===== src/rtl/lcd_pkg.sv =====
// Shared definitions for the LCD timing and test-pattern generator.
// Contents:
//   MODE_*      pattern select codes (codes 5-7 behave as MODE_SOLID)
//   bar_color   3-bit {R,G,B} on/off colour for each of the 8 colour bars
//   lvds_pack   21-bit 7:1 LVDS lane packing of a 6-bit-per-channel pixel and syncs
package lcd_pkg;

  localparam logic [2:0] MODE_SOLID = 3'd0;
  localparam logic [2:0] MODE_BARS  = 3'd1;
  localparam logic [2:0] MODE_XOR   = 3'd2;
  localparam logic [2:0] MODE_BOX   = 3'd3;
  localparam logic [2:0] MODE_EXT   = 3'd4;

  // Bars left to right: white, yellow, cyan, green, magenta, red, blue, black.
  function automatic logic [2:0] bar_color(input logic [2:0] idx);
    logic [2:0] c;
    case (idx)
      3'd0:    c = 3'b111;
      3'd1:    c = 3'b110;
      3'd2:    c = 3'b011;
      3'd3:    c = 3'b010;
      3'd4:    c = 3'b101;
      3'd5:    c = 3'b100;
      3'd6:    c = 3'b001;
      default: c = 3'b000;
    endcase
    return c;
  endfunction

  // Lane order: [20:14]={B2..B5,HS,VS,DE}, [13:7]={G1..G5,B0,B1}, [6:0]={R0..R5,G0}.
  function automatic logic [20:0] lvds_pack(input logic [5:0] r, input logic [5:0] g,
                                            input logic [5:0] b, input logic hs,
                                            input logic vs, input logic de);
    return {b[2], b[3], b[4], b[5], hs, vs, de,
            g[1], g[2], g[3], g[4], g[5], b[0], b[1],
            r[0], r[1], r[2], r[3], r[4], r[5], g[0]};
  endfunction

endpackage


===== src/rtl/lcd_pattern_gen.sv =====
// Combinational pixel function of position, pattern mode, scroll phase and colours.
// Ports:
//   x, y       current pixel position (h/v counters)
//   mode       active pattern mode
//   phase      scroll phase for the XOR and BOX patterns
//   solid_rgb  {R,G,B} solid colour / box border colour
//   ext_rgb    {R,G,B} external pixel for MODE_EXT
//   rgb        {R,G,B} resulting pixel (not masked by DE here)
module lcd_pattern_gen
  import lcd_pkg::*;
#(
  parameter int unsigned H_ACTIVE = 1366,
  parameter int unsigned V_ACTIVE = 768,
  parameter int unsigned COLOR_W  = 6
) (
  input  logic [10:0]          x,
  input  logic [10:0]          y,
  input  logic [2:0]           mode,
  input  logic [COLOR_W-1:0]   phase,
  input  logic [3*COLOR_W-1:0] solid_rgb,
  input  logic [3*COLOR_W-1:0] ext_rgb,
  output logic [3*COLOR_W-1:0] rgb
);

  // Centre rectangle is half the active area in each direction, centred.
  localparam int BoxX0  = int'(H_ACTIVE / 4);
  localparam int BoxX1  = BoxX0 + int'(H_ACTIVE / 2);
  localparam int BoxY0  = int'(V_ACTIVE / 4);
  localparam int BoxY1  = BoxY0 + int'(V_ACTIVE / 2);
  localparam int Border = 3;

  int xi, yi, bar_i;
  logic [2:0] bar_idx, bar_rgb;
  logic [5:0] ph6, sx, sy, s;
  logic [3*COLOR_W-1:0] xor_rgb;
  logic in_hole, in_frame;

  always_comb begin
    xi = int'(x);
    yi = int'(y);

    bar_i   = (xi * 8) / int'(H_ACTIVE);
    bar_idx = (bar_i > 7) ? 3'd7 : 3'(bar_i);
    bar_rgb = bar_color(bar_idx);

    ph6 = 6'(phase);
    sx  = x[5:0] + ph6;
    sy  = y[5:0] + ph6;
    s   = sx ^ sy;
    xor_rgb = {COLOR_W'({s, 1'b0}), COLOR_W'({s, 2'b00}),
               COLOR_W'({2'b00, s} + {1'b0, s, 1'b0})};

    in_hole  = (xi >= BoxX0) && (xi < BoxX1) && (yi >= BoxY0) && (yi < BoxY1);
    in_frame = (xi >= BoxX0 - Border) && (xi < BoxX1 + Border) &&
               (yi >= BoxY0 - Border) && (yi < BoxY1 + Border);

    rgb = solid_rgb;
    case (mode)
      MODE_BARS: rgb = {{COLOR_W{bar_rgb[2]}}, {COLOR_W{bar_rgb[1]}}, {COLOR_W{bar_rgb[0]}}};
      MODE_XOR:  rgb = xor_rgb;
      MODE_BOX: begin
        if (in_hole) begin
          rgb = '0;
        end else if (in_frame) begin
          rgb = solid_rgb;
        end else begin
          rgb = xor_rgb;
        end
      end
      MODE_EXT:  rgb = ext_rgb;
      default:   rgb = solid_rgb;
    endcase
  end

endmodule


===== src/rtl/lcd_timing_pattern_gen.sv =====
// LCD video timing and test-pattern generator feeding a 7:1 LVDS serialiser.
// Ports:
//   clk, rst         pixel clock, synchronous active-high reset
//   en               run enable; low parks counters at 0 with blanked outputs
//   mode_i           pattern select, latched at frame start
//   solid_rgb_i      solid / border colour
//   scroll_step_i    per-frame phase increment
//   ext_rgb_i        external pixel for the current position
//   pos_x_o/pos_y_o  current h/v counters
//   de_o/hsync_o/vsync_o/rgb_o  registered timing and pixel (latency 1)
//   video_o          LVDS-packed {rgb_o, hsync_o, vsync_o, de_o}
//   frame_start_o    1-cycle pulse aligned with the first active pixel
//   frame_cnt_o      frames started since reset
module lcd_timing_pattern_gen
  import lcd_pkg::*;
#(
  parameter int unsigned H_ACTIVE     = 1366,
  parameter int unsigned H_FP         = 48,
  parameter int unsigned H_SYNC       = 32,
  parameter int unsigned H_BP         = 89,
  parameter int unsigned V_ACTIVE     = 768,
  parameter int unsigned V_FP         = 3,
  parameter int unsigned V_SYNC       = 5,
  parameter int unsigned V_BP         = 4,
  parameter int unsigned COLOR_W      = 6,
  parameter bit          SYNC_ACT_LOW = 1'b1
) (
  input  logic                 clk,
  input  logic                 rst,
  input  logic                 en,
  input  logic [2:0]           mode_i,
  input  logic [3*COLOR_W-1:0] solid_rgb_i,
  input  logic [COLOR_W-1:0]   scroll_step_i,
  input  logic [3*COLOR_W-1:0] ext_rgb_i,
  output logic [10:0]          pos_x_o,
  output logic [10:0]          pos_y_o,
  output logic                 de_o,
  output logic                 hsync_o,
  output logic                 vsync_o,
  output logic [3*COLOR_W-1:0] rgb_o,
  output logic [20:0]          video_o,
  output logic                 frame_start_o,
  output logic [15:0]          frame_cnt_o
);

  localparam logic [10:0] HLast    = 11'(H_ACTIVE + H_FP + H_SYNC + H_BP - 1);
  localparam logic [10:0] HAct     = 11'(H_ACTIVE);
  localparam logic [10:0] HSyncBeg = 11'(H_ACTIVE + H_FP);
  localparam logic [10:0] HSyncEnd = 11'(H_ACTIVE + H_FP + H_SYNC);
  localparam logic [10:0] VLast    = 11'(V_ACTIVE + V_FP + V_SYNC + V_BP - 1);
  localparam logic [10:0] VAct     = 11'(V_ACTIVE);
  localparam logic [10:0] VSyncBeg = 11'(V_ACTIVE + V_FP);
  localparam logic [10:0] VSyncEnd = 11'(V_ACTIVE + V_FP + V_SYNC);

  logic [10:0]          h_q, v_q;
  logic [2:0]           mode_q, mode_eff;
  logic [COLOR_W-1:0]   phase_q, phase_eff;
  logic [15:0]          frame_cnt_q;
  logic                 de_q, hs_q, vs_q, fs_q;
  logic [3*COLOR_W-1:0] rgb_q, pix;
  logic                 frame_start, de_d, hs_act, vs_act;

  // The frame-start cycle already renders the new frame's first pixel, so it
  // must see the freshly latched mode and advanced phase.
  always_comb begin
    frame_start = en && (h_q == 11'd0) && (v_q == 11'd0);
    mode_eff    = frame_start ? mode_i : mode_q;
    phase_eff   = frame_start ? phase_q + scroll_step_i : phase_q;
    de_d        = (h_q < HAct) && (v_q < VAct);
    hs_act      = (h_q >= HSyncBeg) && (h_q < HSyncEnd);
    vs_act      = (v_q >= VSyncBeg) && (v_q < VSyncEnd);
  end

  lcd_pattern_gen #(
    .H_ACTIVE (H_ACTIVE),
    .V_ACTIVE (V_ACTIVE),
    .COLOR_W  (COLOR_W)
  ) u_pattern (
    .x         (h_q),
    .y         (v_q),
    .mode      (mode_eff),
    .phase     (phase_eff),
    .solid_rgb (solid_rgb_i),
    .ext_rgb   (ext_rgb_i),
    .rgb       (pix)
  );

  always_ff @(posedge clk) begin
    if (rst) begin
      h_q         <= 11'd0;
      v_q         <= 11'd0;
      mode_q      <= MODE_SOLID;
      phase_q     <= '0;
      frame_cnt_q <= 16'd0;
      de_q        <= 1'b0;
      hs_q        <= SYNC_ACT_LOW;
      vs_q        <= SYNC_ACT_LOW;
      fs_q        <= 1'b0;
      rgb_q       <= '0;
    end else if (!en) begin
      // Mode, phase and frame count are deliberately held across en low.
      h_q   <= 11'd0;
      v_q   <= 11'd0;
      de_q  <= 1'b0;
      hs_q  <= SYNC_ACT_LOW;
      vs_q  <= SYNC_ACT_LOW;
      fs_q  <= 1'b0;
      rgb_q <= '0;
    end else begin
      if (h_q == HLast) begin
        h_q <= 11'd0;
        v_q <= (v_q == VLast) ? 11'd0 : v_q + 11'd1;
      end else begin
        h_q <= h_q + 11'd1;
      end
      if (frame_start) begin
        mode_q      <= mode_i;
        phase_q     <= phase_eff;
        frame_cnt_q <= frame_cnt_q + 16'd1;
      end
      de_q  <= de_d;
      hs_q  <= hs_act ^ SYNC_ACT_LOW;
      vs_q  <= vs_act ^ SYNC_ACT_LOW;
      fs_q  <= frame_start;
      rgb_q <= de_d ? pix : '0;
    end
  end

  assign pos_x_o       = h_q;
  assign pos_y_o       = v_q;
  assign de_o          = de_q;
  assign hsync_o       = hs_q;
  assign vsync_o       = vs_q;
  assign rgb_o         = rgb_q;
  assign frame_start_o = fs_q;
  assign frame_cnt_o   = frame_cnt_q;

  // Only the 6-bit-per-channel format has a defined lane mapping.
  if (COLOR_W == 6) begin : g_pack
    assign video_o = lvds_pack(rgb_q[17:12], rgb_q[11:6], rgb_q[5:0], hs_q, vs_q, de_q);
  end else begin : g_nopack
    assign video_o = '0;
  end

endmodule

===== config.mk =====
export PLATFORM = asap7
export DESIGN_NAME = lcd_timing_pattern_gen
export DESIGN_NICKNAME = d
export VERILOG_FILES = /design/src/rtl/lcd_pkg.sv /design/src/rtl/lcd_pattern_gen.sv /design/src/rtl/lcd_timing_pattern_gen.sv
export SDC_FILE = /design/constraint.sdc
export NUM_CORES = 1
export LEC_CHECK = 0
export BUFFER_PORTS_ARGS = -buffer_cell BUFx2_ASAP7_75t_R
export CAP_MARGIN = 10
export CORE_MARGIN = 1
export CORE_UTILIZATION = 42
export CORNER = WC
export DETAILED_ROUTE_END_ITERATION = 10
export PLACE_DENSITY = 0.65
export SYNTH_ARGS = -nofsm -noshare
export SYNTH_HDL_FRONTEND = slang
export SYNTH_SLANG_ARGS = --single-unit

===== constraint.sdc =====
# times in ps, capacitances in fF
create_clock -name clk -period 1370 [get_ports clk]
set_clock_uncertainty 10 [all_clocks]
set_input_delay 68.5 -clock clk [delete_from_list [all_inputs] [get_ports clk]]
set_output_delay 68.5 -clock clk [all_outputs]
set_load 1 [all_outputs]

==> summary.md, run 1 <==
| Metric | Value |
|---|---|
| Slew margin rel. | `between 30 and 40%` |
| Worst Tran Pin Value | `roughly 220 ps` |
| Most area-consuming cells after synthesis | `DFFHQNx1 25%, AND3x1 6.2%, XNOR2x2 5.9%, BUFx2 5.1%, OA21x2 4.8%` |
| Status | `completed` |
| WL/cell | `2.06 µm` |
| CTS buffer count | `9` |
| Drt total wl | `about 1700 µm` |
| Die Footprint | `247 µm²` |
| R2R cell count | `19` |
| Vias in the first global route | `roughly 5.7k` |
| Net Count, Synth | `between 700 and 800` |
| Setup-failing EPs final | `0` |
| Routed Antenna Nets | `0` |
| Critical Path End Type | `register` |
| Row count | `50` |
| Max-cap check violation count | `0` |
| Async S/R FF share, synth | `0%` |
| Instance count on the critical path | `19` |
| Hold crit path type | `in2reg` |
| Clock latency on the worst-skew pair | `~95 ps` |
| Critical path, cell by cell | `AND3x1, AND3x1, NAND3x1, INVx1, AND2x2, XNOR2x2, OR2x2, MAJx2, MAJx2, INVx1, FAx1, INVx1, FAx1, XNOR2x2, XNOR2x2, XNOR2x2, AND3x1, OR3x1, OA21x2` |
| Router iterations before antenna repair | `4` |
| Commonest cells in the netlist | `81 x INVx1, 68 x DFFHQNx1, 56 x AND3x1, 55 x BUFx2, 39 x AND2x2` |
| Kind of launch point of the worst setup path | `register` |
| Post-cts sizing count | `0` |
| Residual overflow from global routing | `0` |
| First-pass GRT wire length | `around 2800 µm` |
| I/O Buffers | `approximately 130` |
| Buffers plus inverters on the worst setup path | `3` |
| Area Growth Syn to Fin | `11.9%` |
| Number of synthesized register bits | `68` |
| Final net count | `about 800` |
| Fin. Hold Viols | `0` |
| Top cell type's share of synthesized area | `between 20% and 30%` |
| CP dominant cell by count | `XNOR2x2` |
| Routed vias | `~6.2k` |
| Fill cells | `roughly 970` |
| Largest net degree at the start of global routing | `22` |
| Reg2reg setup slack | `235 ps` |
| Slowest stage cell, crit path | `DFFHQNx1` |
| Slew Limit Fails | `0` |
| Max clock buf depth | `2` |
| Critical Path RT | `1450 ps` |
| # DRC | `0` |
| F_max | `about 880 MHz` |
| Clock root buffer master | `BUFx4` |
| Detail Placement HPWL | `1360 µm` |
| RSZ-0062 raised after global routing | `no` |
| Routability cong. | `about 0.56` |
| Syn Std Cell Area | `78.9 µm²` |
| Post-synthesis xor/xnor area fraction | `under 10%` |
| Reg2reg end | `rgb_o[4]$_SDFF_PP0_` |
| Worst setup path endpoint | `rgb_o[4]$_SDFF_PP0_` |
| Total core area | `between 150 and 200 µm²` |
| IO Count | `around 130` |
| Cts hold-fix bufs | `0` |
| Die Height | `around 16 µm` |
| Leading area contributor after synthesis | `DFFHQNx1` |
| Simple-Gate Fraction of Synth Area | `between 20% and 30%` |
| Post-synthesis compound-gate area fraction | `a little under a quarter` |
| RR Startpoint | `pos_x_o[3]$_SDFF_PP0_` |
| Starting density of the core | `a little over two fifths` |
| Clk slew on worst S/H paths | `roughly 41 ps` |
| Seq/Total Area, Yosys | `25.1%` |
| Cell Pwr Density | `between 1000 and 1500 nW/µm²` |
| Yosys warns | `1` |
| 1st-iter DRT viols | `between 200 and 250` |
| Gr usage total | `roughly 8.5%` |
| Worst path max stage delay | `164 ps` |
| Mean Syn Cell Area | `0.118 µm²` |
| CTS tree | `built` |
| CP startpoint | `pos_x_o[3]$_SDFF_PP0_` |
| H-Tree Depth | `3` |
| # diodes | `0` |
| Synth unique cells | `45` |
| Total negative slack | `0 ps` |
| Post-CTS Setup Inserts | `0` |
| Setup CP Type | `reg2reg` |
| Static Leak | `1.23 µW` |
| Routed vias/inst | `between 7 and 8` |
| # clock sinks | `between 60 and 70` |
| WP data arrival | `1215 ps` |
| VDD IR-drop max | `about 690 µV` |
| Hold_ws | `8.40 ps` |
| Tcrit/Tclk final | `roughly 83%` |
| Share of cells above drive strength 1 | `between 40% and 50%` |
| Largest family of logic cells by synthesized area | `simple AND/OR/NAND/NOR gates` |
| Syn Inst Count | `between 600 and 700` |
| CP delay by family, top | `simple AND/OR/NAND/NOR gates` |
| Most numerous cell in the Yosys netlist | `INVx1` |
| Adder-Cell Fraction of Synth Area | `2.99%` |
| Most common flop cell mapped by yosys | `DFFHQNx1` |
| Worst-path fanout max | `15` |
| Die X | `15.7 µm` |
| Final min period | `approximately 1100 ps` |
==> logic make-up (layout without fill, tap and decap cells) <==
group / Yosys count / after routing
adders and majority gates: 13 / 13
buffers and inverters: 146 / 231
DFF: 68 / 68
AOI/OAI and AO/OA: 155 / 155
and+or+nand+nor: 244 / 244
xor gates and xnor gates: 40 / 40
==> power by group <==
group	internal, µW	switching [µW]	total [µW]
Combinational	18.6	15.5	35.1
Clock	19.1	19.1	38.2
Sequential	49.2	0.873	50.2
Total	86.9	35.4	124
==> flip-flops by register name, summed over array words and instances, names as in the netlist <==
signal         flops
vsync_o            1
mode_q             3
pos_x_o           11
hsync_o            1
de_o               1
frame_cnt_o       16
phase_q            5
pos_y_o           11
rgb_o             18
frame_start_o      1
==> metrics by stage <==
| step | utilization, % | std cells | power [µW] | setup WS (ps) | area, µm² |
|---|---|---|---|---|---|
| 2_1_floorplan | - | 666 | 81.8 | 285 | 78.9 |
| 3_3_place_gp | 46.8 | 835 | 86.9 | 267 | 86.2 |
| 3_5_place_dp | 46.8 | 835 | 87.3 | 248 | 86.2 |
| 4_1_cts | 47.9 | 851 | 124 | 240 | 88.3 |
| 5_1_grt | 47.9 | 851 | 128 | 195 | 88.3 |
| 6_report | 47.9 | 851 | 124 | 235 | 88.3 |
==> worst min path at each step <==
stage                                            start                            to  depth (start not counted)  slack (ps)
final                                              rst        mode_q[2]$_SDFFE_PP0P_                          2           8
after CTS                                          rst        mode_q[2]$_SDFFE_PP0P_                          2           8
after global routing                               rst       phase_q[2]$_SDFFE_PP0P_                          2           5
after global placement    frame_cnt_o[13]$_SDFFE_PP0P_  frame_cnt_o[13]$_SDFFE_PP0P_                          2          92
after floorplan                 mode_q[1]$_SDFFE_PP0P_        mode_q[1]$_SDFFE_PP0P_                          2          89
after detailed placement  frame_cnt_o[11]$_SDFFE_PP0P_  frame_cnt_o[11]$_SDFFE_PP0P_                          2          94
==> cells in the final DEF (no fill, tap or decap), types with 19 or more instances in the layout <==
cell type	instances
AND2x2	39
AND3x1	56
AO21x1	31
BUFx2	132
DFFHQNx1	68
INVx1	81
NAND2x1	31
NOR2x1	19
OA21x2	37
OR2x2	22
OR3x1	38
XNOR2x2	29
==> layout make-up <==
cell class / count / area, µm² / share of cell area [%]
Multi-Input combinational cell: 452 / 50.2 / 56.9
Sequential cell: 68 / 19.8 / 22.5
Clock inverter: 5 / 0.481 / 0.545
Tap cell: 100 / 2.92 / 3.30
Timing Repair Buffer: 132 / 9.62 / 10.9
Clock buffer: 11 / 1.56 / 1.77
Inverter: 83 / 3.66 / 4.15
==> layer usage <==
metal  routed length, µm  share of wire [%]  track usage, %  vias up
M7                     0                  0               0        -
M6                     0                  0               0        0
M5                    58                3.3            2.58        0
M4                   193                 11            2.29       62
M3                   808                 46            15.9      411
M2                   689                 39            20.8     3294
M1                     -                  -               -     2419
Power figures use the tool's default switching activity.
==> run 2, diff against run 1 <==
--- a/config.mk
+++ b/config.mk
@@ -5,13 +5,13 @@
 export SDC_FILE = /design/constraint.sdc
 export NUM_CORES = 1
 export LEC_CHECK = 0
+export ABC_AREA = 1
 export BUFFER_PORTS_ARGS = -buffer_cell BUFx2_ASAP7_75t_R
 export CAP_MARGIN = 10
 export CORE_MARGIN = 1
 export CORE_UTILIZATION = 42
 export CORNER = WC
 export DETAILED_ROUTE_END_ITERATION = 10
-export PLACE_DENSITY = 0.65
 export SYNTH_ARGS = -nofsm -noshare
 export SYNTH_HDL_FRONTEND = slang
 export SYNTH_SLANG_ARGS = --single-unit
==> constraint.sdc (replaced) <==
# times in ps, capacitances in fF
create_clock -name clk -period 1070 [get_ports clk]
set_clock_uncertainty 10 [all_clocks]
set_input_delay 53.5 -clock clk [delete_from_list [all_inputs] [get_ports clk]]
set_output_delay 53.5 -clock clk [all_outputs]
set_load 1 [all_outputs]
==> summary.md, run 2 <==
| Metric | Value |
|---|---|
| Status | `completed` |
| WP data arrival | `about 1000 ps` |
| Post-cts sizing count | `0` |
| Most area-consuming cells after synthesis | `DFFHQNx1 22%, NAND2x1 10%, INVx1 6.7%, AOI21x1 6.4%, NOR2x1 6.1%` |
| Synth unique cells | `42` |
| Area Growth Syn to Fin | `14.6%` |
| Grt M3 use | `between 10% and 20%` |
| First-pass GRT wire length | `slightly below 3000 µm` |
| Yosys warns | `1` |
| P_int | `110 µW` |
| Hold_ws | `approximately 9.5 ps` |
| # diodes | `0` |
| Starting density of the core | `~43%` |
| Critical Path RT | `1131 ps` |
| Placed cell count | `approximately 990` |
| # clock sinks | `68` |
| Max reg flops | `18` |
| Hold crit path type | `in2reg` |
| Total core area | `~210 µm²` |
| Static Leak | `between 1 and 1.5 µW` |
| RR Startpoint | `pos_x_o[4]$_SDFF_PP0_` |
| CTS buffer count | `9` |
| Sequential cell fraction of total power | `between 30% and 40%` |
| Routed Antenna Nets | `0` |
| Clock latency on the worst-skew pair | `about 96 ps` |
| Largest net degree at the start of global routing | `18` |
| Async S/R FF share, synth | `0%` |
| VDD IR-drop max | `868 µV` |
| M4 Resource Use GR | `under 10%` |
| I/O Buffers | `roughly 130` |
| Die X | `16.5 µm` |
| Worst Tran Pin Value | `~220 ps` |
| Leading area contributor after synthesis | `DFFHQNx1` |
| Vias in the first global route | `approximately 6.2k` |
| Final min period | `a little under 1000 ps` |
| Seq. cell area | `slightly below 20 µm²` |
| Commonest cells in the netlist | `135 x INVx1, 102 x NAND2x1, 68 x DFFHQNx1, 61 x NOR2x1, 48 x AOI21x1` |
| Clock root buffer master | `BUFx4` |
| Net Count, Synth | `849` |
| Drt total wl | `between 1500 and 2000 µm` |
| Most frequent cells in the layout | `151 x BUFx2, 135 x INVx1, 102 x NAND2x1` |
| Tcrit/Tclk final | `90.8%` |
| Syn Std Cell Area | `between 80 and 90 µm²` |
| Detail Placement HPWL | `~1500 µm` |
| Fin. Hold Viols | `0` |
| CTS tree | `built` |
| Routed vias/inst | `about 6.5` |
| Logic pwr share | `roughly a third` |
| CP startpoint | `pos_x_o[4]$_SDFF_PP0_` |
| WL/cell | `~1.8 µm` |
| Share of cells above drive strength 1 | `31.0%` |
| Residual overflow from global routing | `0` |
| Gr usage total | `under 10%` |
| H-Tree Depth | `3` |
| Fill cells | `approximately 1.2k` |
| Top cell type's share of synthesized area | `about 22%` |
| F_max | `1030 MHz` |
| Most numerous cell in the Yosys netlist | `INVx1` |
| Router iterations before antenna repair | `4` |
| Syn Inst Count | `between 700 and 800` |
| GR Util M2 | `20.5%` |
| Fin util | `49.0%` |
| Setup CP Type | `reg2reg` |
| Hold EP | `rgb_o[1]$_SDFF_PP0_` |
| Clk slew on worst S/H paths | `between 40 and 50 ps` |
| # DRC | `0` |
| R2R cell count | `19` |
| Slew margin rel. | `a little under a third` |
| Max clock buf depth | `2` |
| Clock power share | `between 20% and 30%` |
| Critical Path End Type | `register` |
| IO Count | `around 130` |
| Final net count | `about 970` |
| Routability cong. | `between 0.5 and 0.6` |
| Hold depth | `4` |
| Cell Pwr Density | `around 1600 nW/µm²` |
| Total negative slack | `0 ps` |
| Max-cap check violation count | `0` |
| P_sw | `about 53 µW` |
| Grt peak-use layer | `M2` |
| Row count | `between 50 and 60` |
| Number of synthesized register bits | `around 70` |
| Most common flop cell mapped by yosys | `DFFHQNx1` |
| Switching share of power | `between 30 and 40%` |
| Mean Syn Cell Area | `approximately 0.11 µm²` |
| HP Start | `ext_rgb_i[1]` |
| Die Height | `about 16 µm` |
| 1st-iter DRT viols | `approximately 150` |
| Kind of launch point of the worst setup path | `register` |
| Most common cell after layout, fill and taps aside | `BUFx2` |
| Setup-failing EPs final | `0` |
| Reg2reg setup slack | `a little under 100 ps` |
| Seq/Total Area, Yosys | `between 20 and 25%` |
| Cell Count, Final, Fillers Out | `1022` |
| Worst-path fanout max | `8` |
| Routed vias | `approximately 6.6k` |
| Reg2reg end | `rgb_o[5]$_SDFF_PP0_` |
| Die Footprint | `around 270 µm²` |
| Slew Limit Fails | `0` |
| RSZ-0062 raised after global routing | `no` |
| Multi-input logic area | `roughly 58 µm²` |
==> run 2: changes by cell type in the layout (fill, tap and decap cells not counted), sizes merged, moves of 13 or more <==
cell	previous run	this run
AO221	14	1
NAND3	3	26
OAI21	13	42
INV	88	148
BUF	143	163
NOR2	19	63
OR3	38	15
AND3	58	41
OR2	22	2
XNOR2	30	5
NAND2	32	109
AOI21	6	48
XOR2	10	30
==> run 2: per-layer routing <==
| metal | routed length (µm) | part of all wire [%] | vias up |
|---|---|---|---|
| M1 | - | - | 2757 |
| M2 | 789 | 42 | 3540 |
| M3 | 847 | 45 | 288 |
| M4 | 177 | 9.5 | 54 |
| M5 | 48 | 2.6 | 0 |
| M6 | 0 | 0 | 0 |
| M7 | 0 | 0 | - |
==> run 2: power by group through the flow <==
stage | Sequential (µW) | Clock, µW | Combinational [µW]
2_1_floorplan | 65.6 | 0 | 44.1
3_3_place_gp | 65.8 | 0 | 52.4
3_5_place_dp | 65.9 | 0 | 52.6
4_1_cts | 63.4 | 49.6 | 53.6
5_1_grt | 63.4 | 51.4 | 56.3
6_report | 63.4 | 48.6 | 53.1
==> run 2: layout make-up <==
type                            instances  share of cell area, %
Clock inverter                          5                  0.664
Timing Repair Buffer                  152                   11.0
Sequential cell                        68                   19.6
Tap cell                              106                   3.06
Multi-Input combinational cell        536                   57.6
Clock buffer                           11                   1.54
Inverter                              144                   6.51
==> run 2: worst max path at each step <==
stage / end / slack [ps] / cells past startpoint
finish: rgb_o[5]$_SDFF_PP0_ / 99 / 19
global route: rgb_o[1]$_SDFF_PP0_ / 54 / 19
CTS: rgb_o[0]$_SDFF_PP0_ / 95 / 19
detailed placement: rgb_o[4]$_SDFF_PP0_ / 105 / 19
global placement: rgb_o[1]$_SDFF_PP0_ / 108 / 19
floorplan: rgb_o[5]$_SDFF_PP0_ / 162 / 19
==> run 2: through the flow <==
stage	total power [µW]	instance area, µm²	worst slack [ps]
global route	171	101	53.8
detailed placement	118	97.8	105
finish	165	101	99.0
CTS	167	101	95.0
floorplan	110	88.2	162
global placement	118	97.8	108
==> run 2: cell families (layout without fill, tap and decap cells) <==
group,count (synthesis),after routing,share of synthesized area [%]
DFF,68,68,22.5
and+or+nand+nor,317,317,35.3
buffers and inverters,188,312,11.5
adders and majority gates,10,10,2.23
xor gates and xnor gates,35,35,6.38
AOI/OAI and AO/OA,174,174,22.1
==> run 2: worst max-delay path, cell delays in order, from the launching register on <==
cell and delay (ps):
DFFHQNx1 150, INVx8 41, OR4x1 64, OR3x1 55
NOR2x1 54, NOR2x1 29, AO21x1 40, INVx1 56
OA21x2 52, OA21x2 34, FAx1 69, XNOR2x2 84
INVx1 35, AOI21x1 22, NOR2x1 25, NOR2x1 25
AND2x2 36, OAI21x1 20, AOI21x1 21, AOI21x1 18
==> run 2: what timing repair did <==
item | CTS | global route
hold buffers | 14 | 0
endpoints found under the hold margin | 10 | 0
setup buffers | 0 | 0
==> run 3, diff against run 2 <==
==> constraint.sdc (replaced) <==
# times in ps, capacitances in fF
create_clock -name clk -period 1050 [get_ports clk]
set_clock_uncertainty 10 [all_clocks]
set_input_delay 52.5 -clock clk [delete_from_list [all_inputs] [get_ports clk]]
set_output_delay 52.5 -clock clk [all_outputs]
set_load 1 [all_outputs]
==> summary.md, run 3 (synthesis gave the netlist of run 2 again) <==
| Metric | Value |
|---|---|
| Status | `completed` |
| Slew Limit Fails | `0` |
| Setup CP Type | `reg2reg` |
| CTS buffer count | `9` |
| Die X | `about 16 µm` |
| Die Footprint | `roughly 270 µm²` |
| M2 WL | `783 µm` |
| F_max | `a little over 1000 MHz` |
| Die Height | `between 15 and 20 µm` |
| Design area | `101 µm²` |
| RSZ-0062 raised after global routing | `no` |
| Setup-failing EPs final | `0` |
| Total negative slack | `0 ps` |
| Power Total | `between 150 and 200 µW` |
| Gr usage total | `8.56%` |
| First-pass GRT wire length | `about 3000 µm` |
| Area after DPL | `97.8 µm²` |
| Critical Path End Type | `register` |
| Cell Pwr Density | `roughly 1700 nW/µm²` |
| Slew margin rel. | `between 20% and 30%` |
| Area Growth Syn to Fin | `14.7%` |
| Tcrit/Tclk final | `a little over nine tenths` |
| IO Count | `about 130` |
| Final min period | `~990 ps` |
| # clock sinks | `68` |
| Routed vias | `between 6k and 7k` |
| WP data arrival | `1046 ps` |
| Residual overflow from global routing | `0` |
| Most common cell after layout, fill and taps aside | `BUFx2` |
| Max clock buf depth | `2` |
| WL/cell | `1.84 µm` |
| Most frequent cells in the layout | `154 x BUFx2, 135 x INVx1, 102 x NAND2x1` |
| Total core area | `206 µm²` |
| Drt total wl | `between 1500 and 2000 µm` |
| Kind of launch point of the worst setup path | `register` |
| Starting density of the core | `42.7%` |
| Fill cells | `1175` |
| Fin. Hold Viols | `0` |
| CTS tree | `built` |
| Detail Placement HPWL | `between 1500 and 2000 µm` |
| Routed vias/inst | `6.50` |
| Static Leak | `roughly 1.3 µW` |
| # DRC | `0` |
| Routed Antenna Nets | `0` |
| HP Start | `ext_rgb_i[0]` |
| Max-cap check violation count | `0` |
| Router iterations before antenna repair | `3` |
| Clock root buffer master | `BUFx4` |
| M4 wire length | `between 150 and 200 µm` |
| CP startpoint | `pos_x_o[5]$_SDFF_PP0_` |
| Critical Path RT | `~1100 ps` |
| Hold crit path type | `in2reg` |
| Share of cells above drive strength 1 | `between 30% and 40%` |
| 1st-iter DRT viols | `between 150 and 200` |
| Worst Tran Pin Value | `~230 ps` |
| VDD IR-drop max | `roughly 720 µV` |
| Row count | `between 50 and 60` |
| Worst-path fanout max | `10` |
| Final net count | `a little under 1k` |
| Largest net degree at the start of global routing | `18` |
| # diodes | `0` |
| Clock latency on the worst-skew pair | `96 ps` |
| Post-CTS Setup Inserts | `0` |
| Clk slew on worst S/H paths | `roughly 37 ps` |
| H-Tree Depth | `3` |
| I/O Buffers | `~130` |
| Vias in the first global route | `slightly above 6k` |
| Wire length on M3 | `between 800 and 900 µm` |
| RR Startpoint | `pos_x_o[5]$_SDFF_PP0_` |
| Routability cong. | `between 0.5 and 0.6` |
| Max reg flops | `18` |
## run 3: cell types whose count changed in the layout (fill, tap and decap cells not counted), sizes merged
cell and delta:
BUF +2, INV +1, CKINVDC -1
## run 3: layout make-up
type | instances | area (µm²) | share of cell area (%)
Multi-Input combinational cell | 536 | 58.3 | 57.7
Sequential cell | 68 | 19.8 | 19.6
Timing Repair Buffer | 154 | 11.2 | 11.1
Inverter | 144 | 6.58 | 6.50
Tap cell | 106 | 3.09 | 3.06
Clock buffer | 11 | 1.56 | 1.54
Clock inverter | 5 | 0.481 | 0.476
## run 3: power breakdown
group / switching [µW] / total [µW] / internal, µW
clock: 25.3 / 50.3 / 24.9
sequential: 0.891 / 64.5 / 63.4
combinational: 29.0 / 54.4 / 24.2
## run 3: critical path: stages, from the launching register on
cell	delay (ps)
DFFHQNx1	155
INVx2	71
NOR2x1	31
NAND2x1	27
NOR3x1	51
OAI21x1	27
NAND2x1	54
OAI21x1	45
AOI21x1	81
OAI21x1	91
NAND2x1	39
NAND2x1	33
NAND2x1	28
AOI21x1	36
AOI21x1	36
XOR2x1	41
NOR2x1	20
NOR2x1	25
NAND2x2	30
AOI21x1	23
## run 3: worst paths after layout
path	endpoint	slack, ps	depth (start not counted)
worst max-delay path	rgb_o[5]$_SDFF_PP0_	64	19
worst min-delay path	rgb_o[0]$_SDFF_PP0_	6	4
worst max register to register	rgb_o[5]$_SDFF_PP0_	64	19
worst min register to register	frame_cnt_o[12]$_SDFFE_PP0P_	94	2
## run 3: stage by stage
step                      setup WS [ps]  hold slack (ps)  std cells  util [%]
after detailed placement           24.2             81.7        993      47.4
after global routing               11.1            0.694       1024      49.0
after floorplan                     142             52.8        792         -
after CTS                          16.8             2.37       1024      48.9
after global placement             31.0             82.1        993      47.4
final                              64.2             5.76       1024      49.0
## run 3: what timing repair did
item                                    4_1_cts  5_1_grt
endpoints found under the setup margin        0        6
endpoints found under the hold margin        11        0
resized for setup                             0        1
hold buffers                                 15        0
## run 3: routing by layer
metal | GRT usage, % | part of all wire [%] | up-vias
M7 | 0 | 0 | -
M6 | 0 | 0 | 0
M5 | 1.88 | 2.4 | 0
M4 | 2.58 | 9.6 | 53
M3 | 16.2 | 46 | 313
M2 | 21.1 | 41 | 3526
M1 | - | - | 2760
